This design was run with a modified .lib file in place of the original IHP SG13G2 PDK's. Gate delays, capacitances and power were changed (see the excerpt below), so these are not the results of the original IHP SG13G2. The PDK's .lef, .gds and wire RC files are unchanged.

===== src/rtl/spi_reg_bank.sv =====
// SPI slave front-end with an addressable bank of analog control registers.
// Frames are validated and only committed to dout_p/dout_n on deselect.
module spi_reg_bank #(
    parameter int                DATA_W    = 8,
    parameter int                NUM_REGS  = 4,
    parameter int                ADDR_W    = 2,
    parameter logic [DATA_W-1:0] RESET_VAL = '0
) (
    input  logic                         clk,
    input  logic                         rst,
    input  logic                         sck,
    input  logic                         mosi,
    input  logic                         ss,
    output logic                         miso,
    output logic [NUM_REGS*DATA_W-1:0]   dout_p,
    output logic [NUM_REGS*DATA_W-1:0]   dout_n,
    output logic                         wr_strobe,
    output logic [ADDR_W-1:0]            wr_addr,
    output logic                         frame_err
);

    localparam int CMD_W = 1 + ADDR_W;
    localparam int MAX_W = (CMD_W > DATA_W) ? CMD_W : DATA_W;
    localparam int CNT_W = $clog2(MAX_W + 1);

    typedef enum logic [2:0] {
        S_IDLE, S_CMD, S_DATA, S_DONE, S_ERR
    } state_t;

    logic [1:0] r_sck_s, r_ss_s, r_mosi_s, r_vld;
    logic       r_sck_d, r_ss_d, r_armed;

    // ss fall is only trusted once a genuine high level has been seen
    // after reset, so a frame cut by reset cannot restart by itself.
    always_ff @(posedge clk) begin
        if (rst) begin
            r_sck_s  <= '0;
            r_ss_s   <= '1;
            r_mosi_s <= '0;
            r_sck_d  <= 1'b0;
            r_ss_d   <= 1'b1;
            r_vld    <= '0;
            r_armed  <= 1'b0;
        end else begin
            r_sck_s  <= {r_sck_s[0], sck};
            r_ss_s   <= {r_ss_s[0], ss};
            r_mosi_s <= {r_mosi_s[0], mosi};
            r_sck_d  <= r_sck_s[1];
            r_ss_d   <= r_ss_s[1];
            r_vld    <= {r_vld[0], 1'b1};
            if (r_vld[1] && r_ss_s[1])
                r_armed <= 1'b1;
        end
    end

    logic w_sck_rise, w_sck_fall, w_ss_rise, w_ss_fall, w_mosi;

    assign w_sck_rise = r_sck_s[1] & ~r_sck_d;
    assign w_sck_fall = ~r_sck_s[1] & r_sck_d;
    assign w_ss_rise  = r_ss_s[1] & ~r_ss_d;
    assign w_ss_fall  = r_armed & r_ss_d & ~r_ss_s[1];
    assign w_mosi     = r_mosi_s[1];

    state_t            r_state;
    logic [CNT_W-1:0]  r_cnt;
    logic [CMD_W-1:0]  r_cmd;
    logic [DATA_W-1:0] r_sh_in;
    logic [DATA_W-1:0] r_sh_out;
    logic              r_inv;
    logic              r_miso;
    logic              r_wr_strobe;
    logic              r_frame_err;
    logic [ADDR_W-1:0] r_wr_addr;
    logic [DATA_W-1:0] r_regs [NUM_REGS];

    logic [CMD_W-1:0]  w_cmd_nxt;
    logic [ADDR_W-1:0] w_addr_nxt;
    logic              w_addr_ok;
    logic [DATA_W-1:0] w_rd;
    logic [DATA_W-1:0] w_sh_in_nxt;
    logic [DATA_W-1:0] w_sh_out_nxt;
    logic              w_commit_ok;

    assign w_cmd_nxt    = CMD_W'({r_cmd, w_mosi});
    assign w_addr_nxt   = w_cmd_nxt[ADDR_W-1:0];
    assign w_addr_ok    = int'(w_addr_nxt) < NUM_REGS;
    assign w_sh_in_nxt  = DATA_W'({r_sh_in, w_mosi});
    assign w_sh_out_nxt = r_sh_out << 1;
    assign w_commit_ok  = (r_state == S_DONE) && !r_inv;

    always_comb begin
        w_rd = '0;
        if (w_addr_ok)
            w_rd = r_regs[w_addr_nxt];
    end

    always_ff @(posedge clk) begin
        if (rst) begin
            r_state     <= S_IDLE;
            r_cnt       <= '0;
            r_cmd       <= '0;
            r_sh_in     <= '0;
            r_sh_out    <= '0;
            r_inv       <= 1'b0;
            r_miso      <= 1'b0;
            r_wr_strobe <= 1'b0;
            r_frame_err <= 1'b0;
            r_wr_addr   <= '0;
            for (int k = 0; k < NUM_REGS; k++)
                r_regs[k] <= RESET_VAL;
        end else begin
            r_wr_strobe <= 1'b0;
            r_frame_err <= 1'b0;
            if (w_ss_rise && r_state != S_IDLE) begin
                r_state <= S_IDLE;
                r_miso  <= 1'b0;
                if (w_commit_ok && r_cmd[ADDR_W]) begin
                    r_regs[r_cmd[ADDR_W-1:0]] <= r_sh_in;
                    r_wr_strobe <= 1'b1;
                    r_wr_addr   <= r_cmd[ADDR_W-1:0];
                end else if (!w_commit_ok) begin
                    r_frame_err <= 1'b1;
                end
            end else begin
                unique case (r_state)
                    S_IDLE: if (w_ss_fall) begin
                        r_state <= S_CMD;
                        r_cnt   <= '0;
                        r_cmd   <= '0;
                        r_inv   <= 1'b0;
                    end
                    S_CMD: if (w_sck_rise) begin
                        r_cmd <= w_cmd_nxt;
                        if (r_cnt == CNT_W'(CMD_W - 1)) begin
                            r_state  <= S_DATA;
                            r_cnt    <= '0;
                            r_sh_out <= w_rd;
                            r_miso   <= w_rd[DATA_W-1];
                            r_inv    <= !w_addr_ok;
                        end else begin
                            r_cnt <= r_cnt + 1'b1;
                        end
                    end
                    // the fall right after the command phase keeps the MSB
                    S_DATA: if (w_sck_rise) begin
                        r_sh_in <= w_sh_in_nxt;
                        if (r_cnt == CNT_W'(DATA_W - 1)) begin
                            r_state <= S_DONE;
                            r_miso  <= 1'b0;
                        end else begin
                            r_cnt <= r_cnt + 1'b1;
                        end
                    end else if (w_sck_fall && r_cnt != '0) begin
                        r_sh_out <= w_sh_out_nxt;
                        r_miso   <= w_sh_out_nxt[DATA_W-1];
                    end
                    S_DONE: if (w_sck_rise)
                        r_state <= S_ERR;
                    S_ERR: ;
                    default: r_state <= S_IDLE;
                endcase
            end
        end
    end

    for (genvar k = 0; k < NUM_REGS; k++) begin : g_out
        assign dout_p[k*DATA_W +: DATA_W] = r_regs[k];
    end

    assign dout_n    = ~dout_p;
    assign miso      = r_miso;
    assign wr_strobe = r_wr_strobe;
    assign wr_addr   = r_wr_addr;
    assign frame_err = r_frame_err;

endmodule


===== config.mk =====
export PLATFORM = ihp-sg13g2
export DESIGN_NAME = spi_reg_bank
export DESIGN_NICKNAME = d
export VERILOG_FILES = /design/src/rtl/spi_reg_bank.sv
export SDC_FILE = /design/constraint.sdc
export NUM_CORES = 1
export LEC_CHECK = 0
export ABC_AREA = 1
export ABC_CLOCK_PERIOD_IN_PS = 1800
export BUFFER_PORTS_ARGS = -buffer_cell sg13g2_buf_1
export CAP_MARGIN = 20
export CORE_UTILIZATION = 45
export CTS_CLUSTER_SIZE = 6
export DETAILED_ROUTE_END_ITERATION = 12
export GPL_ROUTABILITY_DRIVEN = 1
export LIB_FILES = /design/modified/sg13g2_stdcell_typ_1p20V_25C.lib
export PLACE_DENSITY_LB_ADDON = 0.1
export SETUP_SLACK_MARGIN = 0.15
export SYNTH_ARGS = -nofsm -noshare
export SYNTH_HDL_FRONTEND = slang
export SYNTH_SLANG_ARGS = --single-unit

===== constraint.sdc =====
create_clock -name clk -period 1.8 [get_ports clk]
set_input_delay 0.09 -clock clk [delete_from_list [all_inputs] [get_ports clk]]
set_output_delay 0.09 -clock clk [all_outputs]
set_load 0.01 [all_outputs]

===== ihp-sg13g2_excerpts/config.mk =====
# From ihp-sg13g2/config.mk (excerpt)
# The design's config.mk overrides what is set with ?=.
export DONT_USE_CELLS += \
sg13g2_lgcp_1 \
sg13g2_sighold \
sg13g2_slgcp_1 \
sg13g2_dfrbp_2
export IO_PLACER_V ?= Metal2
export IO_PLACER_H ?= Metal3
export MIN_ROUTING_LAYER    ?= Metal2
export MAX_ROUTING_LAYER    ?= Metal5

===== ihp-sg13g2_excerpts/tech.lef =====
# From ihp-sg13g2/lef/sg13g2_tech.lef (excerpt)
LAYER Metal1
  TYPE ROUTING ;
  DIRECTION HORIZONTAL ;
  PITCH 0.42 ;
  WIDTH 0.16 ;
END Metal1
LAYER Metal2
  TYPE ROUTING ;
  DIRECTION VERTICAL ;
  PITCH 0.48 ;
  WIDTH 0.20 ;
END Metal2
LAYER Metal3
  TYPE ROUTING ;
  DIRECTION HORIZONTAL ;
  PITCH 0.42 ;
  WIDTH 0.20 ;
END Metal3
LAYER Metal4
  TYPE ROUTING ;
  DIRECTION VERTICAL ;
  PITCH 0.48 ;
  WIDTH 0.20 ;
END Metal4
LAYER Metal5
  TYPE ROUTING ;
  DIRECTION HORIZONTAL ;
  PITCH 0.42 ;
  WIDTH 0.20 ;
END Metal5
# From ihp-sg13g2/lef/sg13g2_stdcell.lef (excerpt)
SITE CoreSite
  CLASS CORE ;
  SIZE 0.48 BY 3.78 ;
END CoreSite

===== ihp-sg13g2_excerpts/setRC.tcl =====
# From ihp-sg13g2/setRC.tcl (excerpt)
# kohm/um and pF/um, for estimates until the routed wires are extracted.
set_layer_rc -layer Metal2 -resistance 2.53519E-03 -capacitance 1.69121E-04
set_layer_rc -layer Metal3 -resistance 1.54329E-03 -capacitance 1.82832E-04
set_layer_rc -layer Metal4 -resistance 6.31424E-04 -capacitance 1.66454E-04
set_layer_rc -layer Metal5 -resistance 6.84051E-04 -capacitance 8.57431E-05
set_wire_rc -signal -resistance 2.07259E-03 -capacitance 1.73072E-04
set_wire_rc -clock -resistance 2.48603E-03 -capacitance 1.44812E-04

===== ihp-sg13g2_excerpts/modified/cells.lib =====
/* modified .lib (not the original values) */
/* An excerpt, not the whole library; the values are the modified ones that the flow read. Cells:
   for some kinds of gate, the type with the most instances after synthesis (run 1). It also covers
   part of the worst setup path after synthesis (run 1). Some of that path's arcs have their delay
   table, with only the index points near the path's slews and loads. Further tables are examples,
   with their first few index points only. Everything else is left out. */
/* /design/modified/sg13g2_stdcell_typ_1p20V_25C.lib (modified) */
library (sg13g2_stdcell_typ_1p20V_25C) {
  delay_model : table_lookup;
  capacitive_load_unit (1,pf);
  leakage_power_unit : "1pW";
  time_unit : "1ns";
  voltage_unit : "1V";
  nom_voltage : 1.2;
  power_lut_template (POWER_7x7ds1) {
    variable_1 : input_transition_time;
    variable_2 : total_output_net_capacitance;
  }
  lu_table_template (TIMING_DELAY_7x7ds1) {
    variable_1 : input_net_transition;
    variable_2 : total_output_net_capacitance;
  }
  power_lut_template (passive_POWER_7x1ds1) {
    variable_1 : input_transition_time;
  }
  cell (sg13g2_a21oi_1) {
    area : 9.072;
    cell_leakage_power : 100.74;
    pin (Y) {
      direction : "output";
      function : "!((A1*A2)+B1)";
    }
    pin (A1) {
      direction : "input";
      capacitance : 0.00295364;
    }
    pin (A2) {
      direction : "input";
      capacitance : 0.0029885;
    }
    pin (B1) {
      direction : "input";
      capacitance : 0.00282072;
    }
  }
  cell (sg13g2_a21oi_2) {
    area : 14.5152;
    pin (Y) {
      direction : "output";
      function : "!((A1*A2)+B1)";
      timing () {
        related_pin : "A1";
        timing_sense : negative_unate;
        timing_type : combinational;
        cell_rise (TIMING_DELAY_7x7ds1) {
          index_1 ("0.0186, 0.0966, 0.174");
          index_2 ("0.001, 0.0468");
          values ( \
            "0.0418354, 0.17495", \
            "0.0659519, 0.206675", \
            "0.0786348, 0.233261" \
          );
        }
      }
    }
    pin (A1) {
      direction : "input";
      capacitance : 0.00569678;
    }
    pin (A2) {
      direction : "input";
      capacitance : 0.00595867;
    }
    pin (B1) {
      direction : "input";
      capacitance : 0.00552731;
    }
  }
  cell (sg13g2_and2_1) {
    area : 9.072;
    cell_leakage_power : 83.9421;
    pin (X) {
      direction : "output";
      function : "(A*B)";
      timing () {
        related_pin : "A";
        timing_sense : positive_unate;
        timing_type : combinational;
        cell_rise (TIMING_DELAY_7x7ds1) {
          index_1 ("0.0186, 0.0966, 0.174");
          index_2 ("0.001, 0.0234");
          values ( \
            "0.0550269, 0.112118", \
            "0.0817444, 0.139643", \
            "0.0992771, 0.157862" \
          );
        }
      }
    }
    pin (A) {
      direction : "input";
      capacitance : 0.00190692;
    }
    pin (B) {
      direction : "input";
      capacitance : 0.00190209;
    }
  }
  cell (sg13g2_buf_1) {
    area : 7.2576;
    cell_leakage_power : 103.698;
    pin (X) {
      direction : "output";
      function : "A";
    }
    pin (A) {
      direction : "input";
      capacitance : 0.00162964;
    }
  }
  cell (sg13g2_buf_4) {
    area : 14.5152;
    pin (X) {
      direction : "output";
      function : "A";
      timing () {
        related_pin : "A";
        timing_sense : positive_unate;
        timing_type : combinational;
        cell_fall (TIMING_DELAY_7x7ds1) {
          index_1 ("0.0186, 0.0966");
          index_2 ("0.001, 0.0936");
          values ( \
            "0.0636935, 0.129179", \
            "0.101842, 0.168356" \
          );
        }
      }
    }
    pin (A) {
      direction : "input";
      capacitance : 0.00266555;
    }
  }
  cell (sg13g2_dfrbpq_1) {
    area : 48.9888;
    cell_leakage_power : 367.572;
    pin (Q) {
      direction : "output";
      function : "IQ";
      timing () {
        related_pin : "CLK";
        timing_sense : non_unate;
        timing_type : rising_edge;
        cell_rise (TIMING_DELAY_7x7ds1) {
          index_1 ("0.0186, 0.0966, 0.174");
          index_2 ("0.001, 0.0234, 0.039");
          values ( \
            "0.239157, 0.338981, 0.405254", \
            "0.296641, 0.397344, 0.463795", \
            "0.335915, 0.436433, 0.502867" \
          );
        }
      }
    }
    pin (CLK) {
      direction : "input";
      capacitance : 0.00276968;
      internal_power () {
        rise_power (passive_POWER_7x1ds1) {
          index_1 ("0.0186, 0.0966, 0.174");
          values ( \
            "0.00994212, 0.00959445, 0.00961821" \
          );
        }
      }
    }
    pin (D) {
      direction : "input";
      capacitance : 0.00141962;
    }
    pin (RESET_B) {
      direction : "input";
      capacitance : 0.00508666;
    }
    ff (IQ,IQN) {
      clear : "RESET_B'";
      clocked_on : "CLK";
      next_state : "D";
    }
  }
  cell (sg13g2_inv_1) {
    area : 5.4432;
    cell_leakage_power : 36.5419;
    pin (Y) {
      direction : "output";
      function : "!(A)";
      internal_power () {
        related_pin : "A";
        rise_power (POWER_7x7ds1) {
          index_1 ("0.0186, 0.0966, 0.174");
          index_2 ("0.001, 0.0234, 0.039");
          values ( \
            "0.00215609, 0.00277259, 0.00276412", \
            "0.00215545, 0.00242941, 0.00253826", \
            "0.00241599, 0.00235031, 0.00241607" \
          );
        }
      }
    }
    pin (A) {
      direction : "input";
      capacitance : 0.00235131;
    }
  }
  cell (sg13g2_inv_8) {
    area : 18.144;
    pin (Y) {
      direction : "output";
      function : "!(A)";
      timing () {
        related_pin : "A";
        timing_sense : negative_unate;
        timing_type : combinational;
        cell_rise (TIMING_DELAY_7x7ds1) {
          index_1 ("0.0186, 0.0966");
          index_2 ("0.001, 0.1872, 0.312");
          values ( \
            "0.0140453, 0.07278, 0.110149", \
            "0.0258427, 0.109233, 0.148113" \
          );
        }
      }
    }
    pin (A) {
      direction : "input";
      capacitance : 0.0184096;
    }
  }
  cell (sg13g2_nand2_1) {
    area : 7.2576;
    cell_leakage_power : 95.8698;
    pin (Y) {
      direction : "output";
      function : "!(A*B)";
      internal_power () {
        related_pin : "B";
        rise_power (POWER_7x7ds1) {
          index_1 ("0.0186, 0.0966");
          index_2 ("0.001, 0.0234, 0.039");
          values ( \
            "0.0020716, 0.00222829, 0.00220208", \
            "0.00190959, 0.00208372, 0.00208924" \
          );
        }
      }
    }
    pin (A) {
      direction : "input";
      capacitance : 0.00282821;
    }
    pin (B) {
      direction : "input";
      capacitance : 0.00291856;
    }
  }
  cell (sg13g2_nand2_2) {
    area : 10.8864;
    pin (Y) {
      direction : "output";
      function : "!(A*B)";
      timing () {
        related_pin : "B";
        timing_sense : negative_unate;
        timing_type : combinational;
        cell_rise (TIMING_DELAY_7x7ds1) {
          index_1 ("0.0186, 0.0966");
          index_2 ("0.001, 0.0468");
          values ( \
            "0.0228898, 0.084002", \
            "0.0453586, 0.124159" \
          );
        }
      }
    }
    pin (A) {
      direction : "input";
      capacitance : 0.00547979;
    }
    pin (B) {
      direction : "input";
      capacitance : 0.00559887;
    }
  }
  cell (sg13g2_nand3_1) {
    area : 9.072;
    pin (Y) {
      direction : "output";
      function : "!(A*B*C)";
      timing () {
        related_pin : "A";
        timing_sense : negative_unate;
        timing_type : combinational;
        cell_fall (TIMING_DELAY_7x7ds1) {
          index_1 ("0.0186, 0.0966, 0.174, 0.3294");
          index_2 ("0.001, 0.0234");
          values ( \
            "0.0408545, 0.167626", \
            "0.0645612, 0.201885", \
            "0.0796389, 0.234666", \
            "0.100576, 0.289423" \
          );
        }
      }
    }
    pin (A) {
      direction : "input";
      capacitance : 0.00282217;
    }
    pin (B) {
      direction : "input";
      capacitance : 0.0029493;
    }
    pin (C) {
      direction : "input";
      capacitance : 0.00291959;
    }
  }
  cell (sg13g2_nor2_1) {
    area : 7.2576;
    cell_leakage_power : 97.8497;
    pin (Y) {
      direction : "output";
      function : "!(A+B)";
    }
    pin (A) {
      direction : "input";
      capacitance : 0.00285824;
    }
    pin (B) {
      direction : "input";
      capacitance : 0.00274392;
    }
  }
  cell (sg13g2_nor2_2) {
    area : 10.8864;
    pin (Y) {
      direction : "output";
      function : "!(A+B)";
      timing () {
        related_pin : "B";
        timing_sense : negative_unate;
        timing_type : combinational;
        cell_fall (TIMING_DELAY_7x7ds1) {
          index_1 ("0.0966, 0.174, 0.3294");
          index_2 ("0.001, 0.0234, 0.039");
          values ( \
            "0.0448146, 0.100978, 0.12695", \
            "0.0563549, 0.130922, 0.164145", \
            "0.0702705, 0.174411, 0.218712" \
          );
        }
      }
    }
    pin (A) {
      direction : "input";
      capacitance : 0.00545512;
    }
    pin (B) {
      direction : "input";
      capacitance : 0.00526806;
    }
  }
  cell (sg13g2_o21ai_1) {
    area : 9.072;
    cell_leakage_power : 72.1848;
    pin (Y) {
      direction : "output";
      function : "!((A1+A2)*B1)";
      timing () {
        related_pin : "A1";
        timing_sense : negative_unate;
        timing_type : combinational;
        cell_rise (TIMING_DELAY_7x7ds1) {
          index_1 ("0.0186, 0.0966, 0.174");
          index_2 ("0.001, 0.0234, 0.039");
          values ( \
            "0.0661731, 0.221391, 0.327674", \
            "0.0943948, 0.253472, 0.360035", \
            "0.112745, 0.280927, 0.387881" \
          );
        }
      }
    }
    pin (A1) {
      direction : "input";
      capacitance : 0.0032704;
    }
    pin (A2) {
      direction : "input";
      capacitance : 0.00324038;
    }
    pin (B1) {
      direction : "input";
      capacitance : 0.00311334;
    }
  }
  cell (sg13g2_tiehi) {
    area : 7.2576;
    cell_leakage_power : 32.517;
    pin (L_HI) {
      direction : "output";
      function : "1";
    }
  }
  cell (sg13g2_xnor2_1) {
    area : 14.5152;
    cell_leakage_power : 124.651;
    pin (Y) {
      direction : "output";
      function : "!(A^B)";
      timing () {
        related_pin : "A";
        timing_sense : non_unate;
        timing_type : combinational;
        cell_rise (TIMING_DELAY_7x7ds1) {
          index_1 ("0.0186, 0.0966");
          index_2 ("0.001, 0.0234, 0.039");
          values ( \
            "0.0772425, 0.264709, 0.392413", \
            "0.116352, 0.310388, 0.438608" \
          );
        }
      }
    }
    pin (A) {
      direction : "input";
      capacitance : 0.00517205;
    }
    pin (B) {
      direction : "input";
      capacitance : 0.00468125;
    }
  }
}

# results with the modified .lib
Cells and area after synthesis (run 1), for the excerpt's cell types --
Cells by type:
- nand2_1 | count 119, area of all instances 863.7 um^2
- dfrbpq_1 | count 73, area of all instances 3576.2 um^2
- inv_1 | count 72, area of all instances 391.9 um^2
- nand3_1 | count 45, area of all instances 408.2 um^2
- nand2_2 | count 35, area of all instances 381.0 um^2
- o21ai_1 | count 33, area of all instances 299.4 um^2
- a21oi_1 | count 32, area of all instances 290.3 um^2
- nor2_1 | count 31, area of all instances 225.0 um^2
- buf_1 | count 10, area of all instances 72.6 um^2
- and2_1 | count 7, area of all instances 63.5 um^2
- buf_4 | count 4, area of all instances 58.1 um^2
- nor2_2 | count 4, area of all instances 43.5 um^2
- inv_8 | count 2, area of all instances 36.3 um^2
- a21oi_2 | count 1, area of all instances 14.5 um^2
- xnor2_1 | count 1, area of all instances 14.5 um^2
- tiehi | count 1, area of all instances 7.3 um^2
- other types (8) | count 22, area of all instances 244.9 um^2
- all cells | count 492, area of all instances 6990.9 um^2

Worst setup path after synthesis (run 1), arc by arc --
No wires, ideal clock.
Launch: path kind reg-to-reg, launch clock arrival 0.0000 ns
Arc by arc:
- dfrbpq_1 | timing arc CLK -> Q, edge in and out rise -> rise, slew at the input 0.0000 ns, load 0.0232 pF, cell delay 0.3243 ns
- nor2_2 | timing arc B -> Y, edge in and out rise -> fall, slew at the input 0.1568 ns, load 0.0170 pF, cell delay 0.1040 ns
- a21oi_2 | timing arc A1 -> Y, edge in and out fall -> rise, slew at the input 0.0709 ns, load 0.0195 pF, cell delay 0.1139 ns
- nand2_2 | timing arc A -> Y, edge in and out rise -> fall, slew at the input 0.1079 ns, load 0.0188 pF, cell delay 0.0921 ns
- nor2_2 | timing arc B -> Y, edge in and out fall -> rise, slew at the input 0.0746 ns, load 0.0236 pF, cell delay 0.1441 ns
- nand3_1 | timing arc A -> Y, edge in and out rise -> fall, slew at the input 0.1378 ns, load 0.0026 pF, cell delay 0.0828 ns
- buf_4 | timing arc A -> X, edge in and out fall -> fall, slew at the input 0.0621 ns, load 0.0404 pF, cell delay 0.1131 ns
- inv_8 | timing arc A -> Y, edge in and out fall -> rise, slew at the input 0.0470 ns, load 0.0446 pF, cell delay 0.0342 ns
- nand2_2 | timing arc A -> Y, edge in and out rise -> fall, slew at the input 0.0299 ns, load 0.0054 pF, cell delay 0.0378 ns
- nand2_2 | timing arc B -> Y, edge in and out fall -> rise, slew at the input 0.0412 ns, load 0.0014 pF, cell delay 0.0300 ns
At the end point: arrival time 1.0762 ns, required time 1.6214 ns, path slack 0.5452 ns

# results with the modified .lib
==> results_dict.tcl, run 1 <==
set metrics [dict create \
    drc 0 \
    synth_simple_gate_area_share_pct 30.7 \
    io_pins 74 \
    rows 32 \
    status "finished, violations left" \
    period_share_pct 84.2 \
    root_buffer "buf_4" \
    drive_gt1_share_pct 10.9 \
    rrSetupSlack_ns 0.28 \
    synth.largest_area_cell "dfrbpq_1" \
    drtIter0Drc 235 \
    port_buffers 73 \
    ys_seq_area_share_pct 51.2 \
    grt_pass1_vias 3496 \
    cts.htree.levels 4 \
    ys_warn_count 1 \
    fin_cells 672 \
    dpl.hpwl_um 11600 \
    synth_seq_cells 73 \
    die_w_um 160 \
    grt_start_max_net_pins 17 \
    maxCapViolCount 0 \
    synth_xor_xnor_area_share_pct 0.208 \
    setup_viol 0 \
    finalWirelength_um 14500 \
    path_max_fanout 8 \
    worstMarginPinSlew_ns 0.401 \
    antenna_left 0 \
    syn_avg_cell_area_um2 14.2 \
    insertion_delay_ns 0.30 \
    finalMaxSlewViolations 0 \
    area_growth_pct 22.8 \
    synth_area_leaders "dfrbpq_1, nand2_1, nand3_1" \
    ys_types 24 \
    worst_ep_required_time_ns 1.92 \
    worstHoldStart "rst" \
    min_to "wr_addr[1]" \
    grt_util_all_layers_pct 8.00 \
    wl_metal2_um 7360 \
    start_kind "flop" \
    irDropWorstVdd_mv 6.04 \
    fmax_mhz 660 \
    worst_r2r_path_depth 9 \
    wl_per_cell_um 21.6 \
    critPathCaptureType "flop" \
    overflow 0 \
    rsz0062_at_grt "yes" \
    n_antenna_cell 0 \
    min_period_ns 1.52 \
    netlist_instances 492 \
    whs_path_depth 2 \
    finalSetupTns_ns 0 \
    fp.dieArea_um2 25500 \
    crit_arrival_ns 1.64 \
    wl_metal3_um 6910 \
    reg2reg_from "r_state[2]" \
    initial_core_util_pct 46.5 \
    clock-sinks 73 \
    hold_viol 0 \
    tritoncts "built" \
    route.metal4.wl_um 241 \
    max_slew_margin_pct 84.0 \
    r2r-end "r_regs[2][1]" \
    violations "fanout limit" \
    hold_class "in2reg" \
    clkTransAtPathRegs_ns 0.03 \
    synth_compound_area_share_pct 8.64 \
    p_leak_nw 275 \
    synth_mux_area_share_pct 0 \
    nets 672 \
    dpl.cell_count 643 \
    grt_first_pass_wirelength_um 23100 \
    viasPerCell 5.00 \
    vias 3360 \
    powerDensity_nw_per_um2 445 \
    fillCellCount 895 \
    antenna_found_initial 0 \
    syn_area_um2 6990 \
    synth_top_area_share_pct 51.2 \
    finClkSkew_ns 0.00803 \
    fin_hold_ws_ns 0.0533 \
    cts.path.max_buffers 2 \
    fin_util_pct 57.1 \
    drtPass1Iterations 4 \
    die_h_um 160 \
    core_area_um2 15000 \
    crit_type "reg2reg" \
    synth_comb_area_leader "simple AND/OR/NAND/NOR gates" \
    cts_buffers 17 \
    gp_congestion 0.538 \
    tapCellCount 0 \
    fanout_violations 1 \
]
## kinds of logic after synthesis
logic type,count (synthesis)
flip-flops,73
AO/OA/AOI/OAI,66
buffers and inverters,94
AND/OR/NAND/NOR,257
other,1
XOR/XNOR,1
## area by class of cell
cell class	count	area (um2)	share of cell area [%]
Sequential cell	73	3580	41.6
Multi-Input combinational cell	324	2770	32.2
Timing Repair Buffer	102	773	9.00
Tie cell	73	530	6.17
Clock buffer	24	494	5.75
Inverter	76	446	5.20
## state kept, by name, summed over array words and instances, names as in the netlist
| name | cells |
|---|---|
| frame_err | 1 |
| miso | 1 |
| r_armed | 1 |
| r_cmd | 3 |
| r_cnt | 4 |
| r_mosi_s | 2 |
| r_regs | 32 |
| r_sck_d | 1 |
| r_sck_s | 2 |
| r_sh_in | 8 |
| r_sh_out | 7 |
| r_ss_d | 1 |
| r_ss_s | 2 |
| r_state | 3 |
| r_vld | 2 |
| wr_addr | 2 |
| wr_strobe | 1 |
## power by group
group          switching, mW  internal (mW)
Sequential            0.0491           2.10
Clock                  0.417          0.676
Combinational          0.372          0.208
## cells in the final DEF, fill, tap and decap left out, drive strengths merged
cell         count
nor2            35
nand2b          12
buf            123
dlygate4sd3      3
tiehi           73
inv             76
and2             7
and3             2
nand2          154
dfrbpq          73
o21ai           33
nor3             1
a21oi           33
xnor2            1
nand3           45
nor4             1
## critical path, stage by stage (launching register included)
cell	delay (ns)
dfrbpq_1	0.36
nor2_2	0.13
a21oi_2	0.14
nand2_2	0.11
nor2_2	0.17
nand3_1	0.13
buf_2	0.17
inv_8	0.05
nand2_2	0.04
nand2_2	0.04
## metrics by stage
stage / instance area (um2) / worst slack (ns) / total power [mW]
after CTS: 8570 / 0.250 / 3.84
after floorplan: 7510 / 0.545 / 2.62
after detailed placement: 8020 / 0.256 / 2.73
final: 8590 / 0.284 / 3.82
after global placement: 8020 / 0.319 / 2.71
after global routing: 8590 / 0.143 / 4.01
## repair_timing
| item | in CTS | in global routing |
|---|---|---|
| resized for setup | 0 | 3 |
| hold endpoints to repair | 3 | 0 |
| endpoints found under the setup margin | 0 | 23 |
| hold buffers | 3 | 0 |
| setup buffers | 0 | 2 |
## routing by layer
| metal | part of all wire (%) | vias up | GRT usage (%) |
|---|---|---|---|
| Metal5 | 0 | - | 0 |
| Metal4 | 1.7 | 0 | 0 |
| Metal3 | 48 | 44 | 13.5 |
| Metal2 | 51 | 1442 | 19.1 |
| Metal1 | - | 1874 | - |
## how the worst max path moves through the flow
stage          cells after the start      endpoint  startpoint
6_report                           9  r_regs[2][1]  r_state[2]
5_1_grt                            9  r_regs[2][4]  r_state[2]
4_1_cts                            9  r_regs[2][4]  r_state[2]
3_5_place_dp                       9  r_regs[2][6]  r_state[2]
3_3_place_gp                       9  r_regs[2][6]  r_state[0]
2_1_floorplan                      9  r_regs[0][1]  r_state[2]
## cells in the mapped netlist
cell type and instances:
tiehi 1, inv_2 1, buf_2 2, inv_8 2
inv_4 1, nor2_2 4, inv_1 72, dfrbpq_1 73
o21ai_1 33, nand2_2 35, nand2_1 119, buf_1 10
a21oi_2 1, nand2b_1 12, buf_4 4, a21oi_1 32
and3_1 2, nand3_1 45, nor3_2 1, buf_8 2
nor2_1 31, nor4_1 1, xnor2_1 1, and2_1 7
No activity file was read; power rests on OpenSTA's default activity.
==> run 2, diff against run 1 <==
- ABC_AREA: 1 -> 0
- ABC_CLOCK_PERIOD_IN_PS: 1800 -> 1330
- clock period: 1.8 -> 1.33 ns (I/O delays scaled with it)
# results with the modified .lib
==> results_dict.tcl, run 2 <==
set metrics [dict create \
    fin_ws_ns -0.142 \
    path_max_fanout 6 \
    grt_util_all_layers_pct 8.34 \
    hold_class "in2reg" \
    pwr-share-clk_pct 35.9 \
    dpl.hpwl_um 10700 \
    top_register "r_regs" \
    clock-sinks 73 \
    route.metal4.wl_um 201 \
    layout_commonest_cell "buf_1" \
    clkTransAtPathRegs_ns 0.04 \
    synth_seq_cells 73 \
    worst_r2r_path_depth 9 \
    critPathCaptureType "flop" \
    fanout_violations 1 \
    drive_gt1_share_pct 25.2 \
    p_int_mw 3.70 \
    io_pins 74 \
    reg2reg_from "r_state[0]" \
    synthFlopType "dfrbpq_1" \
    max_slew_margin_pct 89.6 \
    tritoncts "built" \
    worst_ep_required_time_ns 1.46 \
    crit_type "reg2reg" \
    syn_avg_cell_area_um2 17.7 \
    final_cell_mix "buf_1, tiehi, dfrbpq_1, buf_8, inv_1" \
    fmax_mhz 679 \
    min_to "r_cnt[3]" \
    drtPass1Iterations 4 \
    area_growth_pct 44.7 \
    drc 0 \
    switching_share_pct 15.6 \
    place_worst_setup_slack_ns -0.119 \
    n_antenna_cell 0 \
    viasPerCell 5.31 \
    p_seq_share_pct 61.1 \
    irDropWorstVdd_mv 10.4 \
    synth.largest_area_cell "dfrbpq_1" \
    violations "fanout limit, setup timing" \
    grt_pass1_vias 3504 \
    maxCapViolCount 0 \
    hold_viol 0 \
    setup_viol 39 \
    synth_top_area_share_pct 53.4 \
    yosysMostFrequentCell "dfrbpq_1" \
    rows 31 \
    ys_types 30 \
    tapCellCount 0 \
    syn_area_um2 6700 \
    r2r-end "r_regs[2][6]" \
    finalMaxSlewViolations 0 \
    worstMarginPinSlew_ns 0.261 \
    synth_area_leaders "dfrbpq_1, a21o_1, a21oi_1" \
    rrSetupSlack_ns -0.14 \
    grt_first_pass_wirelength_um 23100 \
    cts.path.max_buffers 2 \
    period_share_pct 111 \
    start_kind "flop" \
    wl_per_cell_um 23.9 \
    antenna_left 0 \
    vias 3368 \
    die_h_um 157 \
    fin_hold_ws_ns 0.0195 \
    worstHoldStart "rst" \
    fp.dieArea_um2 24600 \
    p_leak_nw 235 \
    wl_metal2_um 8170 \
    core_area_um2 14200 \
    drtIter0Drc 172 \
    min_period_ns 1.47 \
    finClkSkew_ns 0.00862 \
    rsz0062_at_grt "yes" \
    status "finished, violations left" \
    largest_register_ffs 32 \
    grt_start_max_net_pins 17 \
    ys_seq_area_share_pct 53.4 \
    largestRegisters "r_regs x32, r_sh_in x8, r_sh_out x7" \
    ys_warn_count 1 \
    finalWirelength_um 15100 \
    initial_core_util_pct 47.0 \
    netlist_instances 379 \
    wl_metal3_um 6740 \
    powerDensity_nw_per_um2 453 \
    synth_commonest_cells "dfrbpq_1, nand2_1, inv_1" \
    finalPower_mw 4.39 \
    pwr-share-comb_pct 3.0 \
    p_sw_mw 0.685 \
    crit_arrival_ns 1.60 \
    nets 626 \
    gp_congestion 0.549 \
    cts_buffers 17 \
    antenna_found_initial 0 \
    cts.htree.levels 4 \
    die_w_um 157 \
    root_buffer "buf_4" \
    whs_path_depth 2 \
    port_buffers 73 \
    insertion_delay_ns 0.30 \
    overflow 0 \
]
## run 2: changes by cell type in the layout (fill, tap and decap cells not counted), sizes merged, moves of 4 or more
cell | before | now
nor3 | 1 | 33
nor2 | 35 | 9
mux4 | 0 | 8
o21ai | 33 | 19
nor2b | 0 | 13
mux2 | 0 | 8
nand4 | 0 | 4
buf | 123 | 201
a21o | 0 | 30
and2 | 7 | 3
or2 | 0 | 8
inv | 76 | 37
nand2 | 154 | 42
nand3 | 45 | 9
## run 2: cells by family (layout without fill, tap and decap cells)
group	after synthesis	after routing	synth area share (%)
AOI/OAI and AO/OA	86	86	13.4
buffers and inverters	59	242	6.72
DFF	73	73	53.4
muxes	16	16	6.72
other	1	73	0.108
and+or+nand+nor	144	144	19.7
## run 2: metal layers
layer   track usage [%]  vias to the layer above  part of all wire, %
Metal5                0                        -                0.073
Metal4                0                        3                  1.3
Metal3             13.8                       53                   45
Metal2             20.2                     1533                   54
Metal1                -                     1779                    -
## run 2: repair_timing
item,4_1_cts,5_1_grt
endpoints found under the hold margin,4,0
setup buffers,20,6
hold buffers,4,0
pin swaps,33,26
resized for setup,82,59
endpoints found under the setup margin,60,60
## run 2: how the worst max path moves through the flow
stage,cells past startpoint,start,to
finish,9,r_state[0],r_regs[2][6]
CTS,9,r_ss_s[1],r_regs[2][2]
global route,9,r_ss_s[1],r_regs[2][2]
floorplan,7,r_ss_s[1],r_regs[1][6]
detailed placement,7,r_state[0],r_regs[1][5]
global placement,7,r_state[0],r_regs[1][5]
## run 2: metrics by stage
stage               TNS [ns]  util (%)  std cells  cell area (um2)
finish                 -3.78      68.1        634             9690
detailed placement     -2.34      56.5        572             8050
floorplan             -0.156         -        451             7230
CTS                    -1.27      65.3        628             9290
global placement       -2.52      56.5        572             8050
global route           -7.57      68.1        634             9690
## run 2: critical path, cell delays in order (launching register included)
cell	delay, ns
dfrbpq_2	0.30
or3_1	0.14
nand3_1	0.11
buf_2	0.13
buf_2	0.09
nor4_2	0.12
buf_4	0.16
buf_8	0.08
nor3_1	0.04
a21o_1	0.12
## run 2: layout make-up
| class | count | area [um2] |
|---|---|---|
| multi-input combinational | 246 | 3040 |
| tie | 73 | 530 |
| timing repair buffer | 173 | 1770 |
| clock buffer | 32 | 552 |
| inverter | 37 | 207 |
| fill | 692 | 4550 |
| sequential | 73 | 3580 |
## run 2: power by group through the flow
| stage | logic [mW] | clock network [mW] | registers (mW) |
|---|---|---|---|
| 2_1_floorplan | 0.0777 | 0 | 2.71 |
| 6_report | 0.134 | 1.57 | 2.68 |
| 3_5_place_dp | 0.103 | 0 | 2.71 |
| 5_1_grt | 0.147 | 1.69 | 2.68 |
| 3_3_place_gp | 0.102 | 0 | 2.71 |
| 4_1_cts | 0.120 | 1.61 | 2.68 |
==> run 3, diff against run 2 <==
- BUFFER_PORTS_ARGS: -buffer_cell sg13g2_buf_1 -> -buffer_cell sg13g2_buf_2
- CELL_PAD_IN_SITES_DETAIL_PLACEMENT: unset -> 1
- CELL_PAD_IN_SITES_GLOBAL_PLACEMENT: unset -> 2
- CORE_UTILIZATION: 45 -> 34
# results with the modified .lib
==> results_dict.tcl, run 3 (synthesized netlist as in run 2, its figures left out) <==
set metrics [dict create \
    status "finished, violations left" \
    violations "fanout limit, setup timing" \
    final_cell_mix "buf_2, tiehi, dfrbpq_1, buf_1, inv_1" \
    drtPass1Iterations 4 \
    cts.htree.levels 4 \
    clock-sinks 73 \
    grt_start_max_net_pins 17 \
    io_pins 74 \
    port_buffers 73 \
    grt_pass1_vias 3780 \
    drtIter0Drc 147 \
    initial_core_util_pct 35.2 \
    tritoncts "built" \
    period_share_pct 110 \
    antenna_found_initial 0 \
    finalWirelength_um 17100 \
    cts_buffers 17 \
    overflow 0 \
    vias 3351 \
    top_register "r_regs" \
    critPathSlowestCell "dfrbpq_2" \
    area_growth_pct 50.8 \
    die_w_um 175 \
    p_leak_nw 362 \
    p_sw_mw 0.783 \
    fin_util_pct 53.1 \
    dpl.cell_count 575 \
    gp_congestion 0.529 \
    critPathCaptureType "flop" \
    finalMaxSlewViolations 0 \
    path_max_fanout 7 \
    dpl.hpwl_um 12600 \
    maxCapViolCount 0 \
    start_kind "flop" \
    pwr-share-comb_pct 2.7 \
    fin_ws_ns -0.127 \
    max_slew_margin_pct 89.5 \
    hold_class "in2reg" \
    insertion_delay_ns 0.26 \
    fanout_violations 1 \
    grt_util_all_layers_pct 7.67 \
    slowest_delay_ns 0.29 \
    hold_viol 0 \
    wl_metal2_um 9140 \
    clkTransAtPathRegs_ns 0.03 \
    pwr-share-clk_pct 45.5 \
    cts.path.max_buffers 2 \
    root_buffer "buf_8" \
    layout_commonest_cell "buf_2" \
    largest_register_ffs 32 \
    drc 0 \
    wl_per_cell_um 27.1 \
    worstMarginPinSlew_ns 0.264 \
    fp.dieArea_um2 30700 \
    rows 36 \
    n_antenna_cell 0 \
    cp_top_family "buffers and inverters" \
    final_area_um2 10100 \
    viasPerCell 5.32 \
    path_cells "buf_2, buf_8, buf_1, buf_8, or2_1, o21ai_1, o21ai_1, buf_1, nand3_1, a21oi_1" \
    rsz0062_at_grt "yes" \
    drive_gt1_share_pct 37.5 \
    wl_metal3_um 7670 \
    largestRegisters "r_regs x32, r_sh_in x8, r_sh_out x7" \
    cp_num_buf_inv 5 \
    finalSetupTns_ns -1.98 \
    place_area_um2 8200 \
    route.metal4.wl_um 237 \
    setup_viol 38 \
    powerDensity_nw_per_um2 513 \
    min_period_ns 1.46 \
    irDropWorstVdd_mv 64.9 \
    finClkSkew_ns 0.00786 \
    worst_ep_required_time_ns 1.38 \
    switching_share_pct 15.1 \
    finalPower_mw 5.18 \
    p_seq_share_pct 51.9 \
    fmax_mhz 686 \
    fin_cells 630 \
    p_int_mw 4.40 \
    tapCellCount 0 \
    grt_first_pass_wirelength_um 26200 \
    die_h_um 175 \
    nets 630 \
    crit_arrival_ns 1.51 \
    core_area_um2 19000 \
    crit_type "reg2reg" \
    antenna_left 0 \
]
## run 3: cell count changes in the layout (fill, tap and decap cells not counted), moves of 4 or more
cell / previous run / this run
a21oi_1: 13 / 18
buf_2: 23 / 96
nor3_1: 13 / 9
a21oi_2: 23 / 18
buf_8: 37 / 19
buf_16: 2 / 17
buf_1: 128 / 52
nor3_2: 20 / 24
## run 3: timing repair
action | CTS | global route
endpoints found under the hold margin | 4 | 0
setup buffers | 20 | 6
resized for setup | 95 | 44
pin swaps | 30 | 17
setup endpoints to repair | 60 | 62
hold buffers | 5 | 0
## run 3: worst paths after layout
path | slack [ns] | startpoint | endpoint | cells after the start
worst min-delay path | 0.15 | rst | r_cnt[2] | 5
worst max register to register | -0.13 | r_state[1] | r_state[0] | 10
worst max-delay path | -0.13 | r_state[1] | r_state[0] | 10
worst min register to register | 0.38 | r_mosi_s[0] | r_mosi_s[1] | 1
## run 3: routing by layer
metal	global-route usage, %	part of all wire (%)	vias to the layer above
Metal1	-	-	1791
Metal2	18.7	54	1526
Metal3	12.6	45	34
Metal4	0.118	1.4	0
Metal5	0	0	-
## run 3: layout make-up
cell class	instances	area, um2
fill	1269	8910
sequential	73	3590
multi-input combinational	246	3050
timing repair buffer	177	1870
clock buffer	24	851
tie	73	530
inverter	37	203
## run 3: stage by stage
step / setup slack (ns) / hold slack (ns)
floorplan: -0.0384 / 0.187
CTS: -0.0600 / 0.127
finish: -0.127 / 0.150
detailed placement: -0.206 / 0.254
global route: -0.241 / 0.130
global placement: -0.206 / 0.253
## run 3: worst min-delay path, cell delays in order
cell and delay [ns]:
buf_2 0.10, nor2_1 0.05, and2_1 0.06, nand4_1 0.04, o21ai_1 0.04
## run 3: power groups by stage
stage          Combinational [mW]  Sequential (mW)  Clock, mW
3_5_place_dp                0.108             2.71          0
5_1_grt                     0.154             2.69       2.49
2_1_floorplan              0.0777             2.71          0
3_3_place_gp                0.107             2.71          0
6_report                    0.138             2.69       2.36
4_1_cts                     0.131             2.69       2.40
